### config.mk
export PLATFORM = asap7
export DESIGN_NAME = lcd_fb_reader
export DESIGN_NICKNAME = d
export VERILOG_FILES = /design/src/rtl/lcd_fb_reader.sv
export SDC_FILE = /design/constraint.sdc
export NUM_CORES = 1
export LEC_CHECK = 0
export ABC_CLOCK_PERIOD_IN_PS = 240
export BUFFER_PORTS_ARGS = -buffer_cell BUFx2_ASAP7_75t_R
export CAP_MARGIN = 20
export CORE_ASPECT_RATIO = 0.7
export CORE_MARGIN = 1
export CORE_UTILIZATION = 53
export CORNER = TC
export DETAILED_ROUTE_END_ITERATION = 7
export GPL_ROUTABILITY_DRIVEN = 0
export PLACE_DENSITY = 0.77
export SLEW_MARGIN = 20
export SYNTH_ARGS = -nofsm -noshare
export SYNTH_HDL_FRONTEND = slang
export SYNTH_SLANG_ARGS = --single-unit
### constraint.sdc
# times in ps, capacitances in fF
create_clock -name clk -period 240 [get_ports clk]
set_input_delay 60 -clock clk [delete_from_list [all_inputs] [get_ports clk]]
set_output_delay 60 -clock clk [all_outputs]
set_load 10 [all_outputs]
### src/rtl/lcd_fb_reader.sv
`default_nettype none
// ============================================================================
// Module : lcd_fb_reader
// Brief  : Sequential frame-buffer scanner, BRAM -> 2-entry FIFO -> pixel stream
// Rev    : 1.0
// ============================================================================
module lcd_fb_reader #(
  parameter int WIDTH = 8,
  parameter int H_RES = 160,
  parameter int V_RES = 80,
  parameter int LEN   = H_RES * V_RES,
  parameter int AW    = $clog2(LEN)
) (
  input  logic             clk,
  input  logic             rst_n,
  input  logic             start,
  input  logic             abort,
  output logic             busy,
  output logic             mem_req,
  output logic [AW-1:0]    mem_addr,
  input  logic [WIDTH-1:0] mem_dout,
  output logic [WIDTH-1:0] pix_data,
  output logic             pix_valid,
  input  logic             pix_ready,
  output logic             pix_eol,
  output logic             pix_last,
  output logic             frame_done
);

  localparam int XW = (H_RES > 1) ? $clog2(H_RES) : 1;
  localparam int YW = (V_RES > 1) ? $clog2(V_RES) : 1;
  localparam logic [XW-1:0] X_MAX = XW'(H_RES - 1);
  localparam logic [YW-1:0] Y_MAX = YW'(V_RES - 1);
  localparam logic [AW-1:0] A_MAX = AW'(LEN - 1);

  typedef enum logic [1:0] {
    S_IDLE  = 2'd0,
    S_RUN   = 2'd1,
    S_DRAIN = 2'd2
  } state_t;

  state_t           state_q;
  logic [AW-1:0]    rd_addr_q;
  logic             inflight_q;
  logic [1:0]       fifo_cnt_q;
  logic             wr_ptr_q;
  logic             rd_ptr_q;
  logic [WIDTH-1:0] fifo_q [2];
  logic [XW-1:0]    x_q;
  logic [YW-1:0]    y_q;
  logic             done_q;

  logic       pop;
  logic       push;
  logic       issue;
  logic       last_pop;
  logic       flush;
  logic [2:0] occ;

  assign pop      = pix_valid & pix_ready;
  assign push     = inflight_q;
  // Words held or in flight must stay within the two FIFO slots after this cycle's pop.
  assign occ      = {1'b0, fifo_cnt_q} + {2'b00, inflight_q};
  assign issue    = (state_q == S_RUN) && (occ < (3'd2 + {2'b00, pop}));
  assign last_pop = (state_q == S_DRAIN) && pop && (fifo_cnt_q == 2'd1) && !inflight_q;
  assign flush    = abort && (state_q != S_IDLE);

  assign busy       = (state_q != S_IDLE);
  assign mem_req    = busy;
  assign mem_addr   = rd_addr_q;
  assign pix_valid  = (fifo_cnt_q != 2'd0);
  assign pix_data   = fifo_q[rd_ptr_q];
  assign pix_eol    = pix_valid && (x_q == X_MAX);
  assign pix_last   = pix_eol && (y_q == Y_MAX);
  assign frame_done = done_q;

  always_ff @(posedge clk or negedge rst_n) begin
    if (!rst_n) begin
      state_q    <= S_IDLE;
      rd_addr_q  <= '0;
      inflight_q <= 1'b0;
      fifo_cnt_q <= 2'd0;
      wr_ptr_q   <= 1'b0;
      rd_ptr_q   <= 1'b0;
      fifo_q[0]  <= '0;
      fifo_q[1]  <= '0;
      x_q        <= '0;
      y_q        <= '0;
      done_q     <= 1'b0;
    end else begin
      done_q <= 1'b0;
      case (state_q)
        // The frame_done cycle still refuses start so a new frame never overlaps the pulse.
        S_IDLE: begin
          if (start && !abort && !done_q) begin
            state_q   <= S_RUN;
            rd_addr_q <= '0;
          end
        end
        S_RUN: begin
          if (abort) begin
            state_q <= S_IDLE;
          end else if (issue && (rd_addr_q == A_MAX)) begin
            state_q <= S_DRAIN;
          end
        end
        S_DRAIN: begin
          if (abort) begin
            state_q <= S_IDLE;
          end else if (last_pop) begin
            state_q <= S_IDLE;
            done_q  <= 1'b1;
          end
        end
        default: state_q <= S_IDLE;
      endcase

      if (flush || (state_q == S_IDLE)) begin
        if (flush) begin
          inflight_q <= 1'b0;
          fifo_cnt_q <= 2'd0;
          wr_ptr_q   <= 1'b0;
          rd_ptr_q   <= 1'b0;
        end
        x_q <= '0;
        y_q <= '0;
      end else begin
        inflight_q <= issue;
        if (issue) begin
          rd_addr_q <= rd_addr_q + AW'(1);
        end
        if (push) begin
          fifo_q[wr_ptr_q] <= mem_dout;
          wr_ptr_q         <= ~wr_ptr_q;
        end
        if (pop) begin
          rd_ptr_q <= ~rd_ptr_q;
          if (x_q == X_MAX) begin
            x_q <= '0;
            y_q <= y_q + YW'(1);
          end else begin
            x_q <= x_q + XW'(1);
          end
        end
        fifo_cnt_q <= fifo_cnt_q + {1'b0, push} - {1'b0, pop};
      end
    end
  end

endmodule
`default_nettype wire

### Word level (Yosys, flattened, before mapping)

Index checks and enable logic that the tools add are counted.

| storage, ports and cells | value |
|---|---|
| bits in registers | 53 |
| bits of input ports | 13 |
| output and inout port bits | 28 |
| word-level logic and storage cells | 97 |

| cells by class | value |
|---|---|
| add/sub/neg operators | 7 |
| $lt $le $gt $ge | 4 |
| equality and inequality tests | 10 |
| mux-type cells | 33 |
| bitwise gates (word level) | 6 |
| reductions and logical operators | 26 |

Operators with widths:

| operator | count |
|---|---|
| $mux W14 | 4 |
| $mux W8 | 7 |
| $mux W7 | 3 |
| $bwmux W16 | 1 |
| $add A14 B1 Y14 const B | 1 |
| $eq A14 B14 Y1 const B | 1 |
| $mux W2 | 7 |
| $logic_and A1 B1 Y1 | 11 |
| $reduce_bool A2 Y1 | 5 |
| $mux W1 | 9 |
| $add A8 B1 Y8 const B | 1 |
| $demux W8 S1 | 1 |
| $eq A8 B8 Y1 const B | 1 |
| $reduce_and A2 Y1 | 4 |
| $add A7 B1 Y7 const B | 1 |
| $eq A7 B7 Y1 const B | 1 |
| $pmux W2 S3 | 1 |
| $eq A2 B1 Y1 const B | 2 |
| $ge A2 B2 Y1 const B | 2 |
| $ne A2 B2 Y1 const B | 2 |
| $not A1 Y2 | 2 |
| $add A2 B1 Y3 | 1 |
| $add A2 B1 Y3 const A | 1 |
| $logic_not A1 Y1 | 3 |
| other kinds (12) | 14 |

### Logic depth before layout (Yosys ltp)

Gate-level depths: netlist of the first run.

| logic depth | value |
|---|---|
| depth after elaboration | 9 |
| mapped depth | 7 |
| gate-level depth less buffers | 5 |

### Worst setup path before layout of the first run

OpenSTA, ideal clock, no wires.

| timing | value |
|---|---|
| kind | register to output |
| from | register x_q[7] |
| to | output pix_last |
| arrival time | 291.9 ps |
| required time | 180.0 ps |
| setup slack | -111.9 ps |
| cell stages (with the launch flop) | 5 |
| cells stage by stage | DFFASRHQNx1 > INVx1 > AND3x1 > AND4x1 > AND5x1 |

| between the ends | value |
|---|---|
| word-level cells in the longest chain between the ends | 3 |

Ends and longest elaborated chain:

| item | line | RTL |
|---|---|---|
| from (decl) | 49 | `logic [XW-1:0] x_q;` |
| from (signal assigned) | 142 | `x_q <= x_q + XW'(1);` |
| $eq A8 B8 Y1 | 73 | `assign pix_eol = pix_valid && (x_q == X_MAX);` |
| $logic_and A1 B1 Y1 | 73 |  |
| net pix_eol | 25 | `output logic pix_eol,` |
| $logic_and A1 B1 Y1 | 74 | `assign pix_last = pix_eol && (y_q == Y_MAX);` |
| to (decl) | 26 | `output logic pix_last,` |

The timed path passes the listed nets, and every way through them passes these cells.

### Worst setup path in the final report of the first run

| timing | value |
|---|---|
| from | register x_q[7] |
| to | output pix_last |

| between the ends | value |
|---|---|
| word-level cells in the longest chain between the ends | 3 |

Ends and longest elaborated chain:

| item | line |
|---|---|
| $eq A8 B8 Y1 | 73 |
| $logic_and A1 B1 Y1 | 73 |
| $logic_and A1 B1 Y1 | 74 |

Every way passes these cells.

==> results_tabular.tex, run 1 <==
\begin{tabular}{lr}
\hline
Metric & Value \\
\hline
\multicolumn{2}{l}{\textbf{Power}} \\
Pleak & 61.6 nW \\
Switching power total & 0.409 mW \\
Sequential share of power & 0.296 \\
Power per standard cell area & 15400 nW/µm² \\
Internal power summed over all cells & 0.582 mW \\
Total Power & 0.991 mW \\
Largest vdd supply drop & 12800 µV \\
Fraction of power spent switching nets & 0.412 \\
Clk pwr share & 0.160 \\
Logic pwr share & 0.544 \\
\multicolumn{2}{l}{\textbf{Global routing}} \\
GRT Util Overall & 0.0962 \\
Final global-route overflow total & 0 \\
Via count of the first global-routing pass & 3465 \\
First-pass GRT wire length & 1630 µm \\
Largest net degree at the start of global routing & 54 \\
\multicolumn{2}{l}{\textbf{Timing}} \\
Setup skew after layout & 3.17 ps \\
Setup repair after global routing missed its margin & true \\
Min Clock Period, post-route & 327 ps \\
Final Worst Setup Slack & -86.9 ps \\
Highest achievable clock rate & 3.06 GHz \\
Worst-case hold slack & 16.2 ps \\
Measured slew at the worst slew-check pin & 93.6 ps \\
Final setup fails & 38 \\
Period utilisation layout & 1.36 \\
Final hold violation count & 0 \\
Max Transition Viols Final & 0 \\
Tightest slew margin relative to the limit & 0.708 \\
\multicolumn{2}{l}{\textbf{Critical path}} \\
Crit path max fanout & 2 \\
Kind of critical path & flop to output pin \\
Critical path depth in cells & 5 \\
Worst r2r src & fifo\_cnt\_q[1] \\
Worst R2R Setup Slack & -25 ps \\
Setup crit end kind & output pin \\
Critical path buffer and inverter count & 2 \\
Endpoint required time on the critical path & 180 ps \\
Worst EP arrival & 267 ps \\
Worst flop-to-flop path endpoint & y\_q[6] \\
CP Launch Point & x\_q[7] \\
Top cell family by delay on the critical path & simple AND/OR/NAND/NOR gates \\
Critical path's slowest cell & DFFASRHQNx1\_ASAP7\_75t\_R \\
Startpoint kind of the worst setup timing path & flop \\
Crit path to & pix\_last \\
Maximum single-stage delay on the critical path & 69 ps \\
Crit path cell chain & INVx2, AND3x4, AND4x2, AND5x2, BUFx6f \\
Depth of the most critical reg-to-reg path & 8 \\
\multicolumn{2}{l}{\textbf{Final layout}} \\
Final cell utilization of the core & 0.765 \\
Non-Filler Instances & 557 \\
Fin area & 64.3 µm² \\
Layout Area Growth over Synthesis & 39.3\% \\
Area occupied by multi-input gates & 23.3 µm² \\
Commonest non-fill, non-tap cell in the layout & BUFx3\_ASAP7\_75t\_R \\
Share of final-layout standard cells stronger than drive strength 1 & 0.451 \\
Count of antenna diodes in the layout & 0 \\
Total Nets Final & 513 \\
Final-layout fill cell count & 415 \\
Leading cell types in the layout, fill and taps excluded & 76 x BUFx3\_ASAP7\_75t\_R, 53 x DFFASRHQNx1\_ASAP7\_75t\_R, 53 x TIEHIx1\_ASAP7\_75t\_R \\
Sequential cell area in the final layout & 20.1 µm² \\
\multicolumn{2}{l}{\textbf{Synth}} \\
Sequential area share after synthesis & 0.435 \\
Cell area after synthesis & 46.1 µm² \\
Number of instances in the synthesized netlist & 335 \\
Post-synth cell types & 35 \\
Dominant synthesized flop cell & DFFASRHQNx1\_ASAP7\_75t\_R \\
Number of register bits inferred by synthesis & 53 \\
Async S/R FF share, synth & 1.00 \\
Total of warnings raised by yosys & 1 \\
Syn Area/Cell & 0.138 µm² \\
\multicolumn{2}{l}{\textbf{Outcome}} \\
Violated checks & setup timing \\
Status & finished, violations left \\
\multicolumn{2}{l}{\textbf{Placed design}} \\
Half-perimeter wire length after placement & 687 µm \\
Post-detailed-placement cell area & 56.4 µm² \\
Number of instances in the placed design & 513 \\
Count of input and output buffers & 40 \\
\multicolumn{2}{l}{\textbf{Route}} \\
Number of search-and-repair iterations in the first detailed-routing pass & 4 \\
DR vias & 3942 \\
Detailed Route Iter0 Violations & 71 \\
Final ANT Viol Nets & 0 \\
Via-to-Cell Ratio & 7.08 \\
Wire length reported by the detailed router & 1040 µm \\
Detail-routed net length per standard cell & 1.87 µm \\
Final routed DRC violation total & 0 \\
\multicolumn{2}{l}{\textbf{Floorplan}} \\
Number of placement rows & 28 \\
Die height & 9.81 µm \\
Area inside the core boundary & 84.1 µm² \\
Floorplan die area & 129 µm² \\
Chip Width & 13.2 µm \\
Starting utilization of the core area & 0.549 \\
I/O Pins & 41 \\
\multicolumn{2}{l}{\textbf{Clock network}} \\
Clock tree root buffer cell & BUFx4\_ASAP7\_75t\_R \\
Number of sinks driven by the clock tree & 53 \\
Worst-Skew Late Latency & 58 ps \\
Number of buffers inserted during clock tree synthesis & 5 \\
Clock slew seen by the registers of the worst setup and hold paths & 29 ps \\
CTS tree & built \\
H-tree level count & 2 \\
Buffer depth of the longest clock path & 2 \\
\multicolumn{2}{l}{\textbf{Run}} \\
Max-Cap Viols & 0 \\
\multicolumn{2}{l}{\textbf{Hold path}} \\
Type of the worst min-delay path & input port to asynchronous set/reset pin \\
\hline
\end{tabular}
-- final cells by class --
type | count | share of cell area
clock buffers | 7 | 0.0143
clock inverters | 1 | 0.00136
well taps | 56 | 0.0254
repair buffers | 128 | 0.210
flip-flops and latches | 53 | 0.312
inverters | 48 | 0.0388
multi-input cells | 211 | 0.362
tie cells | 53 | 0.0361
-- Yosys cell counts, types with 2 or more instances --
library cell | number | area share
OA211x2_ASAP7_75t_R | 2 | 0.0051
AND2x2_ASAP7_75t_R | 20 | 0.038
OR4x1_ASAP7_75t_R | 14 | 0.031
OR2x2_ASAP7_75t_R | 2 | 0.0038
NOR2x1_ASAP7_75t_R | 15 | 0.028
AND4x1_ASAP7_75t_R | 15 | 0.033
XNOR2x2_ASAP7_75t_R | 4 | 0.014
OR3x1_ASAP7_75t_R | 13 | 0.025
OA31x2_ASAP7_75t_R | 2 | 0.0095
OAI21x1_ASAP7_75t_R | 5 | 0.013
BUFx6f_ASAP7_75t_R | 3 | 0.0095
INVx1_ASAP7_75t_R | 46 | 0.044
NAND2x1_ASAP7_75t_R | 13 | 0.025
AOI21x1_ASAP7_75t_R | 2 | 0.0051
AND3x1_ASAP7_75t_R | 19 | 0.036
BUFx3_ASAP7_75t_R | 8 | 0.015
AO21x2_ASAP7_75t_R | 2 | 0.0044
NOR3x1_ASAP7_75t_R | 3 | 0.010
DFFASRHQNx1_ASAP7_75t_R | 53 | 0.44
BUFx2_ASAP7_75t_R | 11 | 0.017
OR5x1_ASAP7_75t_R | 7 | 0.018
OA21x2_ASAP7_75t_R | 16 | 0.035
AND5x1_ASAP7_75t_R | 9 | 0.023
AO21x1_ASAP7_75t_R | 36 | 0.068
AO31x2_ASAP7_75t_R | 5 | 0.025
-- stage by stage --
stage | worst slack, ps | TNS, ps
6_report | -86.9 | -903
5_1_grt | -91.9 | -1126
4_1_cts | -86.4 | -834
3_5_place_dp | -36.2 | -213
3_3_place_gp | -33.6 | -143
2_1_floorplan | -64.8 | -93.7
-- layer usage --
metal	wire (µm)	up-vias	global-route usage
M7	0	-	0
M6	0	0	0
M5	29	0	0.0230
M4	125	44	0.0219
M3	498	310	0.189
M2	385	2145	0.235
M1	-	1443	-
-- logic make-up (layout without fill, tap and decap cells) --
group | after synthesis | in the layout | share of synthesized area
AND/OR/NAND/NOR | 132 | 132 | 0.280
flip-flops | 53 | 53 | 0.435
XOR/XNOR | 4 | 4 | 0.0139
AO/OA/AOI/OAI | 74 | 75 | 0.178
buffers and inverters | 71 | 184 | 0.0916
other | 1 | 53 | 0.000948
-- how the worst min path moves through the flow --
stage | start | to | slack [ps] | depth (start not counted)
final | rst_n | y_q[2] | 16 | 2
after global routing | rst_n | y_q[2] | 14 | 2
after CTS | mem_dout[0] | fifo_q[8] | 18 | 2
after detailed placement | fifo_q[7] | fifo_q[7] | 70 | 2
after global placement | fifo_q[6] | fifo_q[6] | 70 | 2
after floorplan | rst_n | fifo_cnt_q[0] | 39 | 0
-- power groups by stage --
stage	Sequential (mW)	Clock [mW]	Combinational (mW)
2_1_floorplan	0.288	0	0.339
3_3_place_gp	0.292	0	0.410
3_5_place_dp	0.293	0	0.413
4_1_cts	0.289	0.159	0.520
5_1_grt	0.296	0.166	0.556
6_report	0.293	0.158	0.539
-- repair_timing --
| item | CTS | global route |
|---|---|---|
| setup endpoints to repair | 54 | 65 |
| hold buffers | 0 | 0 |
| pin swaps | 31 | 19 |
| setup buffers | 20 | 13 |
| cloned | 4 | 1 |
| resized for setup | 98 | 33 |
-- flip-flops by register name, indices dropped and copies added, names as in the netlist --
register / flops
fifo_q: 16
mem_addr: 14
x_q: 8
y_q: 7
fifo_cnt_q: 2
state_q: 2
frame_done: 1
inflight_q: 1
rd_ptr_q: 1
wr_ptr_q: 1
No activity file was read; power rests on OpenSTA's default activity.
==> run 2, diff against run 1 <==
--- a/config.mk
+++ b/config.mk
@@ -7,14 +7,15 @@
 export LEC_CHECK = 0
 export ABC_CLOCK_PERIOD_IN_PS = 240
 export BUFFER_PORTS_ARGS = -buffer_cell BUFx2_ASAP7_75t_R
-export CAP_MARGIN = 20
-export CORE_ASPECT_RATIO = 0.7
+export CELL_PAD_IN_SITES_DETAIL_PLACEMENT = 1
+export CELL_PAD_IN_SITES_GLOBAL_PLACEMENT = 2
+export CORE_ASPECT_RATIO = 1.5
 export CORE_MARGIN = 1
-export CORE_UTILIZATION = 53
+export CORE_UTILIZATION = 36
 export CORNER = TC
 export DETAILED_ROUTE_END_ITERATION = 7
 export GPL_ROUTABILITY_DRIVEN = 0
-export PLACE_DENSITY = 0.77
+export PLACE_DENSITY = 0.78
 export SLEW_MARGIN = 20
 export SYNTH_ARGS = -nofsm -noshare
 export SYNTH_HDL_FRONTEND = slang
==> results_tabular.tex, run 2 (synthesis results as in run 1) <==
\begin{tabular}{lr}
\hline
Metric & Value \\
\hline
\multicolumn{2}{l}{\textbf{Outcome}} \\
Status & finished, violations left \\
Violated checks & setup timing \\
\multicolumn{2}{l}{\textbf{Clock network}} \\
H-tree level count & 2 (unchanged) \\
Number of sinks driven by the clock tree & 53 (unchanged) \\
Clock slew seen by the registers of the worst setup and hold paths & 33 ps (+4 ps) \\
CTS tree & built \\
Buffer depth of the longest clock path & 2 (unchanged) \\
Clock tree root buffer cell & BUFx4\_ASAP7\_75t\_R \\
Number of buffers inserted during clock tree synthesis & 5 (unchanged) \\
Worst-Skew Late Latency & 61 ps (+2 ps) \\
Post-CTS Hold Fix Bufs & 0 (unchanged) \\
\multicolumn{2}{l}{\textbf{Placed design}} \\
Number of instances in the placed design & 560 (+9.2\%) \\
Count of input and output buffers & 40 (unchanged) \\
Half-perimeter wire length after placement & 783 µm (+14\%) \\
\multicolumn{2}{l}{\textbf{Global routing}} \\
Final global-route overflow total & 0 (unchanged) \\
M3 track utilization from global routing & 0.195 (+0.00599) \\
GR M4 Demand/Resource & 0.0183 (-0.00360) \\
Largest net degree at the start of global routing & 54 (unchanged) \\
Global routing M2 resource utilization & 0.142 (-0.0932) \\
Via count of the first global-routing pass & 3802 (+9.7\%) \\
Global route hottest layer & M3 \\
First-pass GRT wire length & 1790 µm (+10\%) \\
GRT Util Overall & 0.0781 (-0.0181) \\
\multicolumn{2}{l}{\textbf{Timing}} \\
Worst-case hold slack & 10.3 ps (-5.84 ps) \\
Tightest slew margin relative to the limit & 0.655 (-0.0524) \\
Final hold violation count & 0 (unchanged) \\
Setup skew after layout & 4.74 ps (+1.57 ps) \\
Min Clock Period, post-route & 328 ps (+1.24 ps) \\
Highest achievable clock rate & 3.05 GHz (-0.38\%) \\
Setup repair after global routing missed its margin & true \\
Period utilisation layout & 1.37 (+0.00518) \\
Final Worst Setup Slack & -88.1 ps (-1.24 ps) \\
Measured slew at the worst slew-check pin & 110 ps (+16.8 ps) \\
Max Transition Viols Final & 0 (unchanged) \\
Final setup fails & 43 (+13\%) \\
\multicolumn{2}{l}{\textbf{Final layout}} \\
Share of final-layout standard cells stronger than drive strength 1 & 0.454 (+0.00309) \\
Leading cell types in the layout, fill and taps excluded & 69 x BUFx3\_ASAP7\_75t\_R, 53 x DFFASRHQNx1\_ASAP7\_75t\_R, 53 x TIEHIx1\_ASAP7\_75t\_R \\
Final cell utilization of the core & 0.526 (-0.238) \\
Non-Filler Instances & 604 (+8.4\%) \\
Commonest non-fill, non-tap cell in the layout & BUFx3\_ASAP7\_75t\_R \\
Flip-flop count of the largest register after layout & 16 (unchanged) \\
Total Nets Final & 514 (+0.19\%) \\
Count of antenna diodes in the layout & 0 (unchanged) \\
Layout Area Growth over Synthesis & 44.2\% \\
Largest register by flop count & fifo\_q \\
\multicolumn{2}{l}{\textbf{Floorplan}} \\
Area inside the core boundary & 126 µm² (+50\%) \\
Chip Width & 11.2 µm (-15\%) \\
Number of placement rows & 51 (+82\%) \\
Floorplan die area & 178 µm² (+38\%) \\
Die height & 15.9 µm (+62\%) \\
I/O Pins & 41 (unchanged) \\
Starting utilization of the core area & 0.365 (-0.184) \\
\multicolumn{2}{l}{\textbf{Route}} \\
Final routed DRC violation total & 0 (unchanged) \\
DR vias & 3746 (-5.0\%) \\
Detail-routed net length per standard cell & 1.89 µm (+1.4\%) \\
Wire length reported by the detailed router & 1140 µm (+10\%) \\
Detailed Route Iter0 Violations & 24 (-66\%) \\
Final ANT Viol Nets & 0 (unchanged) \\
Number of search-and-repair iterations in the first detailed-routing pass & 2 (-2) \\
Via-to-Cell Ratio & 6.20 (-12\%) \\
\multicolumn{2}{l}{\textbf{Run}} \\
Max-Cap Viols & 0 (unchanged) \\
\multicolumn{2}{l}{\textbf{Critical path}} \\
Kind of critical path & flop to output pin \\
Endpoint required time on the critical path & 180 ps (about the same) \\
Crit path max fanout & 2 (unchanged) \\
Critical path's slowest cell & DFFASRHQNx1\_ASAP7\_75t\_R \\
Startpoint kind of the worst setup timing path & flop \\
Crit path cell chain & INVx2, AND3x4, AND4x2, AND5x2, BUFx6f \\
Setup crit end kind & output pin \\
Maximum single-stage delay on the critical path & 69 ps (about the same) \\
Worst EP arrival & 268 ps (about the same) \\
\multicolumn{2}{l}{\textbf{Power}} \\
Pleak & 63.6 nW (+3.2\%) \\
Largest vdd supply drop & 5960 µV (-53\%) \\
Power per standard cell area & 14300 nW/µm² (-7.0\%) \\
\multicolumn{2}{l}{\textbf{Hold path}} \\
Type of the worst min-delay path & input port to asynchronous set/reset pin \\
\hline
\end{tabular}
## run 2: cell count changes in the layout (fill, tap and decap cells not counted), sizes merged
cell	delta
INV	+2
BUF	-1
## run 2: through the flow
stage	power (mW)	instance area, µm²	setup slack [ps]	TNS (ps)
after global placement	0.706	58.2	-34.3	-145
after floorplan	0.627	49.0	-64.8	-93.7
after detailed placement	0.711	58.2	-37.4	-222
final	0.954	66.5	-88.1	-854
after CTS	0.936	64.5	-89.6	-840
after global routing	0.985	66.5	-97.0	-1156
## run 2: critical path, delay by kind of cell, from the launching register on
kind | cells | cell delay [ps]
simple gates | 3 | 99
buf+inv | 2 | 38
flops | 1 | 69
## run 2: worst paths after layout
| path | cells past startpoint | endpoint | slack [ps] | startpoint |
|---|---|---|---|---|
| setup reg to reg | 6 | y_q[3] | -20 | x_q[2] |
| min in group clk | 2 | fifo_q[10] | 15 | mem_dout[2] |
| hold / removal | 2 | fifo_q[10] | 10 | rst_n |
| hold reg to reg | 2 | fifo_q[3] | 69 | fifo_q[3] |
| max in group asynchronous | 2 | x_q[0] | 187 | rst_n |
| setup / recovery | 5 | pix_last | -88 | x_q[7] |
## run 2: cell type report
cell class | instances | area, µm²
Clock buffer | 5 | 0.510
Inverter | 48 | 2.49
Multi-Input combinational cell | 211 | 23.7
Fill cell | 881 | 59.9
Tap cell | 102 | 2.97
Clock inverter | 3 | 0.262
Timing Repair Buffer | 129 | 14.2
Tie cell | 53 | 2.32
Sequential cell | 53 | 20.1
## run 2: power breakdown
part | switching (mW) | internal [mW]
registers | 0.0387 | 0.252
clock network | 0.0918 | 0.0448
logic | 0.282 | 0.244
total | 0.412 | 0.541
## run 2: what timing repair did
| action | in CTS | in global routing |
|---|---|---|
| pin swaps | 37 | 22 |
| endpoints found under the hold margin | 0 | 0 |
| gates cloned | 3 | 0 |
| setup endpoints to repair | 51 | 64 |
| gates resized for setup | 116 | 23 |
| setup buffers | 24 | 14 |
## run 2: routing by layer
metal / part of all wire / vias up / routed length, µm
M1: - / 1444 / -
M2: 0.34 / 2152 / 385
M3: 0.59 / 121 / 671
M4: 0.051 / 29 / 58
M5: 0.024 / 0 / 27
M6: 0 / 0 / 0
M7: 0 / - / 0
==> run 3, diff against run 2 <==
--- a/config.mk
+++ b/config.mk
@@ -7,7 +7,7 @@
 export LEC_CHECK = 0
 export ABC_CLOCK_PERIOD_IN_PS = 240
 export BUFFER_PORTS_ARGS = -buffer_cell BUFx2_ASAP7_75t_R
-export CELL_PAD_IN_SITES_DETAIL_PLACEMENT = 1
+export CELL_PAD_IN_SITES_DETAIL_PLACEMENT = 0
 export CELL_PAD_IN_SITES_GLOBAL_PLACEMENT = 2
 export CORE_ASPECT_RATIO = 1.5
 export CORE_MARGIN = 1
==> constraint.sdc (replaced) <==
# times in ps, capacitances in fF
create_clock -name clk -period 240 [get_ports clk]
set_input_delay 72 -clock clk [delete_from_list [all_inputs] [get_ports clk]]
set_output_delay 72 -clock clk [all_outputs]
set_load 10 [all_outputs]
==> results_tabular.tex, run 3 (synthesis results as in run 1) <==
\begin{tabular}{lr}
\hline
Metric & Value \\
\hline
\multicolumn{2}{l}{\textbf{Route}} \\
Detailed Route Iter0 Violations & 86 (+260\%) \\
DR vias & 3691 (-1.5\%) \\
DR WL M4 & 59 µm (+1.7\%) \\
Via-to-Cell Ratio & 6.00 (-3.2\%) \\
Detail-routed net length per standard cell & 1.69 µm (-11\%) \\
Number of search-and-repair iterations in the first detailed-routing pass & 2 (unchanged) \\
M3 routed wirelength & 588 µm (-12\%) \\
Final ANT Viol Nets & 0 (unchanged) \\
Wire length reported by the detailed router & 1040 µm (-9.0\%) \\
Wire length the detailed router placed on M2 & 366 µm (-4.9\%) \\
Final routed DRC violation total & 0 (unchanged) \\
\multicolumn{2}{l}{\textbf{Critical path}} \\
Crit path max fanout & 3 (+1) \\
Worst EP arrival & 267 ps (about the same) \\
Maximum single-stage delay on the critical path & 69 ps (about the same) \\
Critical path's slowest cell & DFFASRHQNx1\_ASAP7\_75t\_R \\
Setup crit end kind & output pin \\
Worst r2r src & fifo\_cnt\_q[0] \\
Kind of critical path & flop to output pin \\
Endpoint required time on the critical path & 168 ps (-12 ps) \\
Worst flop-to-flop path endpoint & y\_q[6] \\
Crit path cell chain & INVx2, AND3x4, AND4x2, AND5x2, BUFx6f \\
Startpoint kind of the worst setup timing path & flop \\
Depth of the most critical reg-to-reg path & 8 (+2) \\
Worst R2R Setup Slack & -25 ps (-5 ps) \\
\multicolumn{2}{l}{\textbf{Floorplan}} \\
I/O Pins & 41 (unchanged) \\
Area inside the core boundary & 126 µm² (unchanged) \\
Starting utilization of the core area & 0.365 (unchanged) \\
Die height & 15.9 µm (unchanged) \\
Chip Width & 11.2 µm (unchanged) \\
Floorplan die area & 178 µm² (unchanged) \\
Number of placement rows & 51 (unchanged) \\
\multicolumn{2}{l}{\textbf{Timing}} \\
Period utilisation layout & 1.41 (+0.0465) \\
Final Worst Setup Slack & -99.3 ps (-11.2 ps) \\
Highest achievable clock rate & 2.95 GHz (-3.3\%) \\
Setup skew after layout & 3.98 ps (-0.755 ps) \\
Final hold violation count & 0 (unchanged) \\
Final setup fails & 38 (-12\%) \\
Accumulated negative setup slack & -1091 ps (-237 ps) \\
Max Transition Viols Final & 0 (unchanged) \\
Tightest slew margin relative to the limit & 0.730 (+0.0751) \\
Measured slew at the worst slew-check pin & 86.3 ps (-24.0 ps) \\
Worst-case hold slack & 8.66 ps (-1.68 ps) \\
Setup repair after global routing missed its margin & true \\
Min Clock Period, post-route & 339 ps (+11.2 ps) \\
\multicolumn{2}{l}{\textbf{Clock network}} \\
Clock tree root buffer cell & BUFx4\_ASAP7\_75t\_R \\
Post-CTS Hold Fix Bufs & 0 (unchanged) \\
CTS tree & built \\
Worst-Skew Late Latency & 59 ps (about the same) \\
H-tree level count & 2 (unchanged) \\
Clock slew seen by the registers of the worst setup and hold paths & 30 ps (-3 ps) \\
Buffer depth of the longest clock path & 2 (unchanged) \\
Number of sinks driven by the clock tree & 53 (unchanged) \\
Number of buffers inserted during clock tree synthesis & 5 (unchanged) \\
\multicolumn{2}{l}{\textbf{Power}} \\
Pleak & 65.1 nW (+2.4\%) \\
Largest vdd supply drop & 5720 µV (-4.1\%) \\
Power per standard cell area & 14800 nW/µm² (+3.1\%) \\
Total Power & 0.994 mW (+4.2\%) \\
\multicolumn{2}{l}{\textbf{Global routing}} \\
First-pass GRT wire length & 1680 µm (-6.6\%) \\
Largest net degree at the start of global routing & 44 (-19\%) \\
Via count of the first global-routing pass & 3616 (-4.9\%) \\
Final global-route overflow total & 0 (unchanged) \\
GRT Util Overall & 0.0729 (-0.00520) \\
\multicolumn{2}{l}{\textbf{Run}} \\
Max-Cap Viols & 0 (unchanged) \\
\multicolumn{2}{l}{\textbf{Outcome}} \\
Violated checks & setup timing \\
Status & finished, violations left \\
\multicolumn{2}{l}{\textbf{Final layout}} \\
Largest register by flop count & fifo\_q \\
Total Nets Final & 525 (+2.1\%) \\
Commonest non-fill, non-tap cell in the layout & BUFx3\_ASAP7\_75t\_R \\
Non-Filler Instances & 615 (+1.8\%) \\
Leading cell types in the layout, fill and taps excluded & 79 x BUFx3\_ASAP7\_75t\_R, 53 x DFFASRHQNx1\_ASAP7\_75t\_R, 53 x TIEHIx1\_ASAP7\_75t\_R \\
Flip-flop count of the largest register after layout & 16 (unchanged) \\
Layout Area Growth over Synthesis & 45.7\% \\
Share of final-layout standard cells stronger than drive strength 1 & 0.466 (+0.0117) \\
Count of antenna diodes in the layout & 0 (unchanged) \\
\multicolumn{2}{l}{\textbf{Placed design}} \\
Half-perimeter wire length after placement & 741 µm (-5.4\%) \\
Number of instances in the placed design & 569 (+1.6\%) \\
Count of input and output buffers & 40 (unchanged) \\
\multicolumn{2}{l}{\textbf{Hold path}} \\
Type of the worst min-delay path & input port to asynchronous set/reset pin \\
\hline
\end{tabular}
run 3: changes by cell type in the layout (fill, tap and decap cells not counted), sizes merged:
| cell | delta |
|---|---|
| INV | -3 |
| BUF | +14 |
run 3: timing repair:
item,in CTS,in global routing
pin swaps,10,19
setup buffers,21,19
resized for setup,112,20
setup endpoints to repair,50,59
cloned,3,0
run 3: cell type report:
cell class,instances,area [µm²]
inverter,48,2.48
multi-input combinational,211,23.3
tie,53,2.32
clock buffer,8,1.06
timing repair buffer,140,15.0
tap,102,2.97
fill,699,59.2
sequential,53,20.1
run 3: metal layers:
layer | vias to the layer above | share of wire | global-route usage
M2 | 2063 | 0.35 | 0.146
M6 | 0 | 0 | 0
M7 | - | 0 | 0
M3 | 135 | 0.57 | 0.169
M5 | 0 | 0.024 | 0.0170
M4 | 27 | 0.057 | 0.0190
M1 | 1466 | - | -
run 3: critical path: cells and delay by family (launching register included):
kind / cells / cell delay (ps)
simple gates: 3 / 98
buf+inv: 2 / 40
flops: 1 / 69
run 3: per-stage QoR:
step | cell area [µm²] | worst slack [ps] | util
global placement | 59.3 | -56.1 | 0.469
CTS | 65.2 | -101 | 0.516
global route | 67.2 | -109 | 0.532
detailed placement | 59.3 | -57.5 | 0.469
floorplan | 49.5 | -76.8 | -
finish | 67.2 | -99.3 | 0.532
run 3: report_power, final:
part	internal [mW]	switching, mW	total [mW]	leakage [nW]
logic	0.254	0.283	0.537	55.7
clock network	0.0832	0.0822	0.165	1.38
registers	0.253	0.0388	0.291	7.97
total	0.590	0.404	0.994	65.1
run 3: worst max-delay path by stage:
| stage | startpoint | slack [ps] | endpoint | depth (start not counted) |
|---|---|---|---|---|
| floorplan | fifo_cnt_q[0] | -77 | pix_last | 5 |
| global placement | x_q[7] | -56 | pix_last | 5 |
| detailed placement | x_q[7] | -58 | pix_last | 5 |
| CTS | x_q[7] | -101 | pix_last | 5 |
| global route | x_q[7] | -109 | pix_last | 5 |
| finish | x_q[7] | -99 | pix_last | 5 |
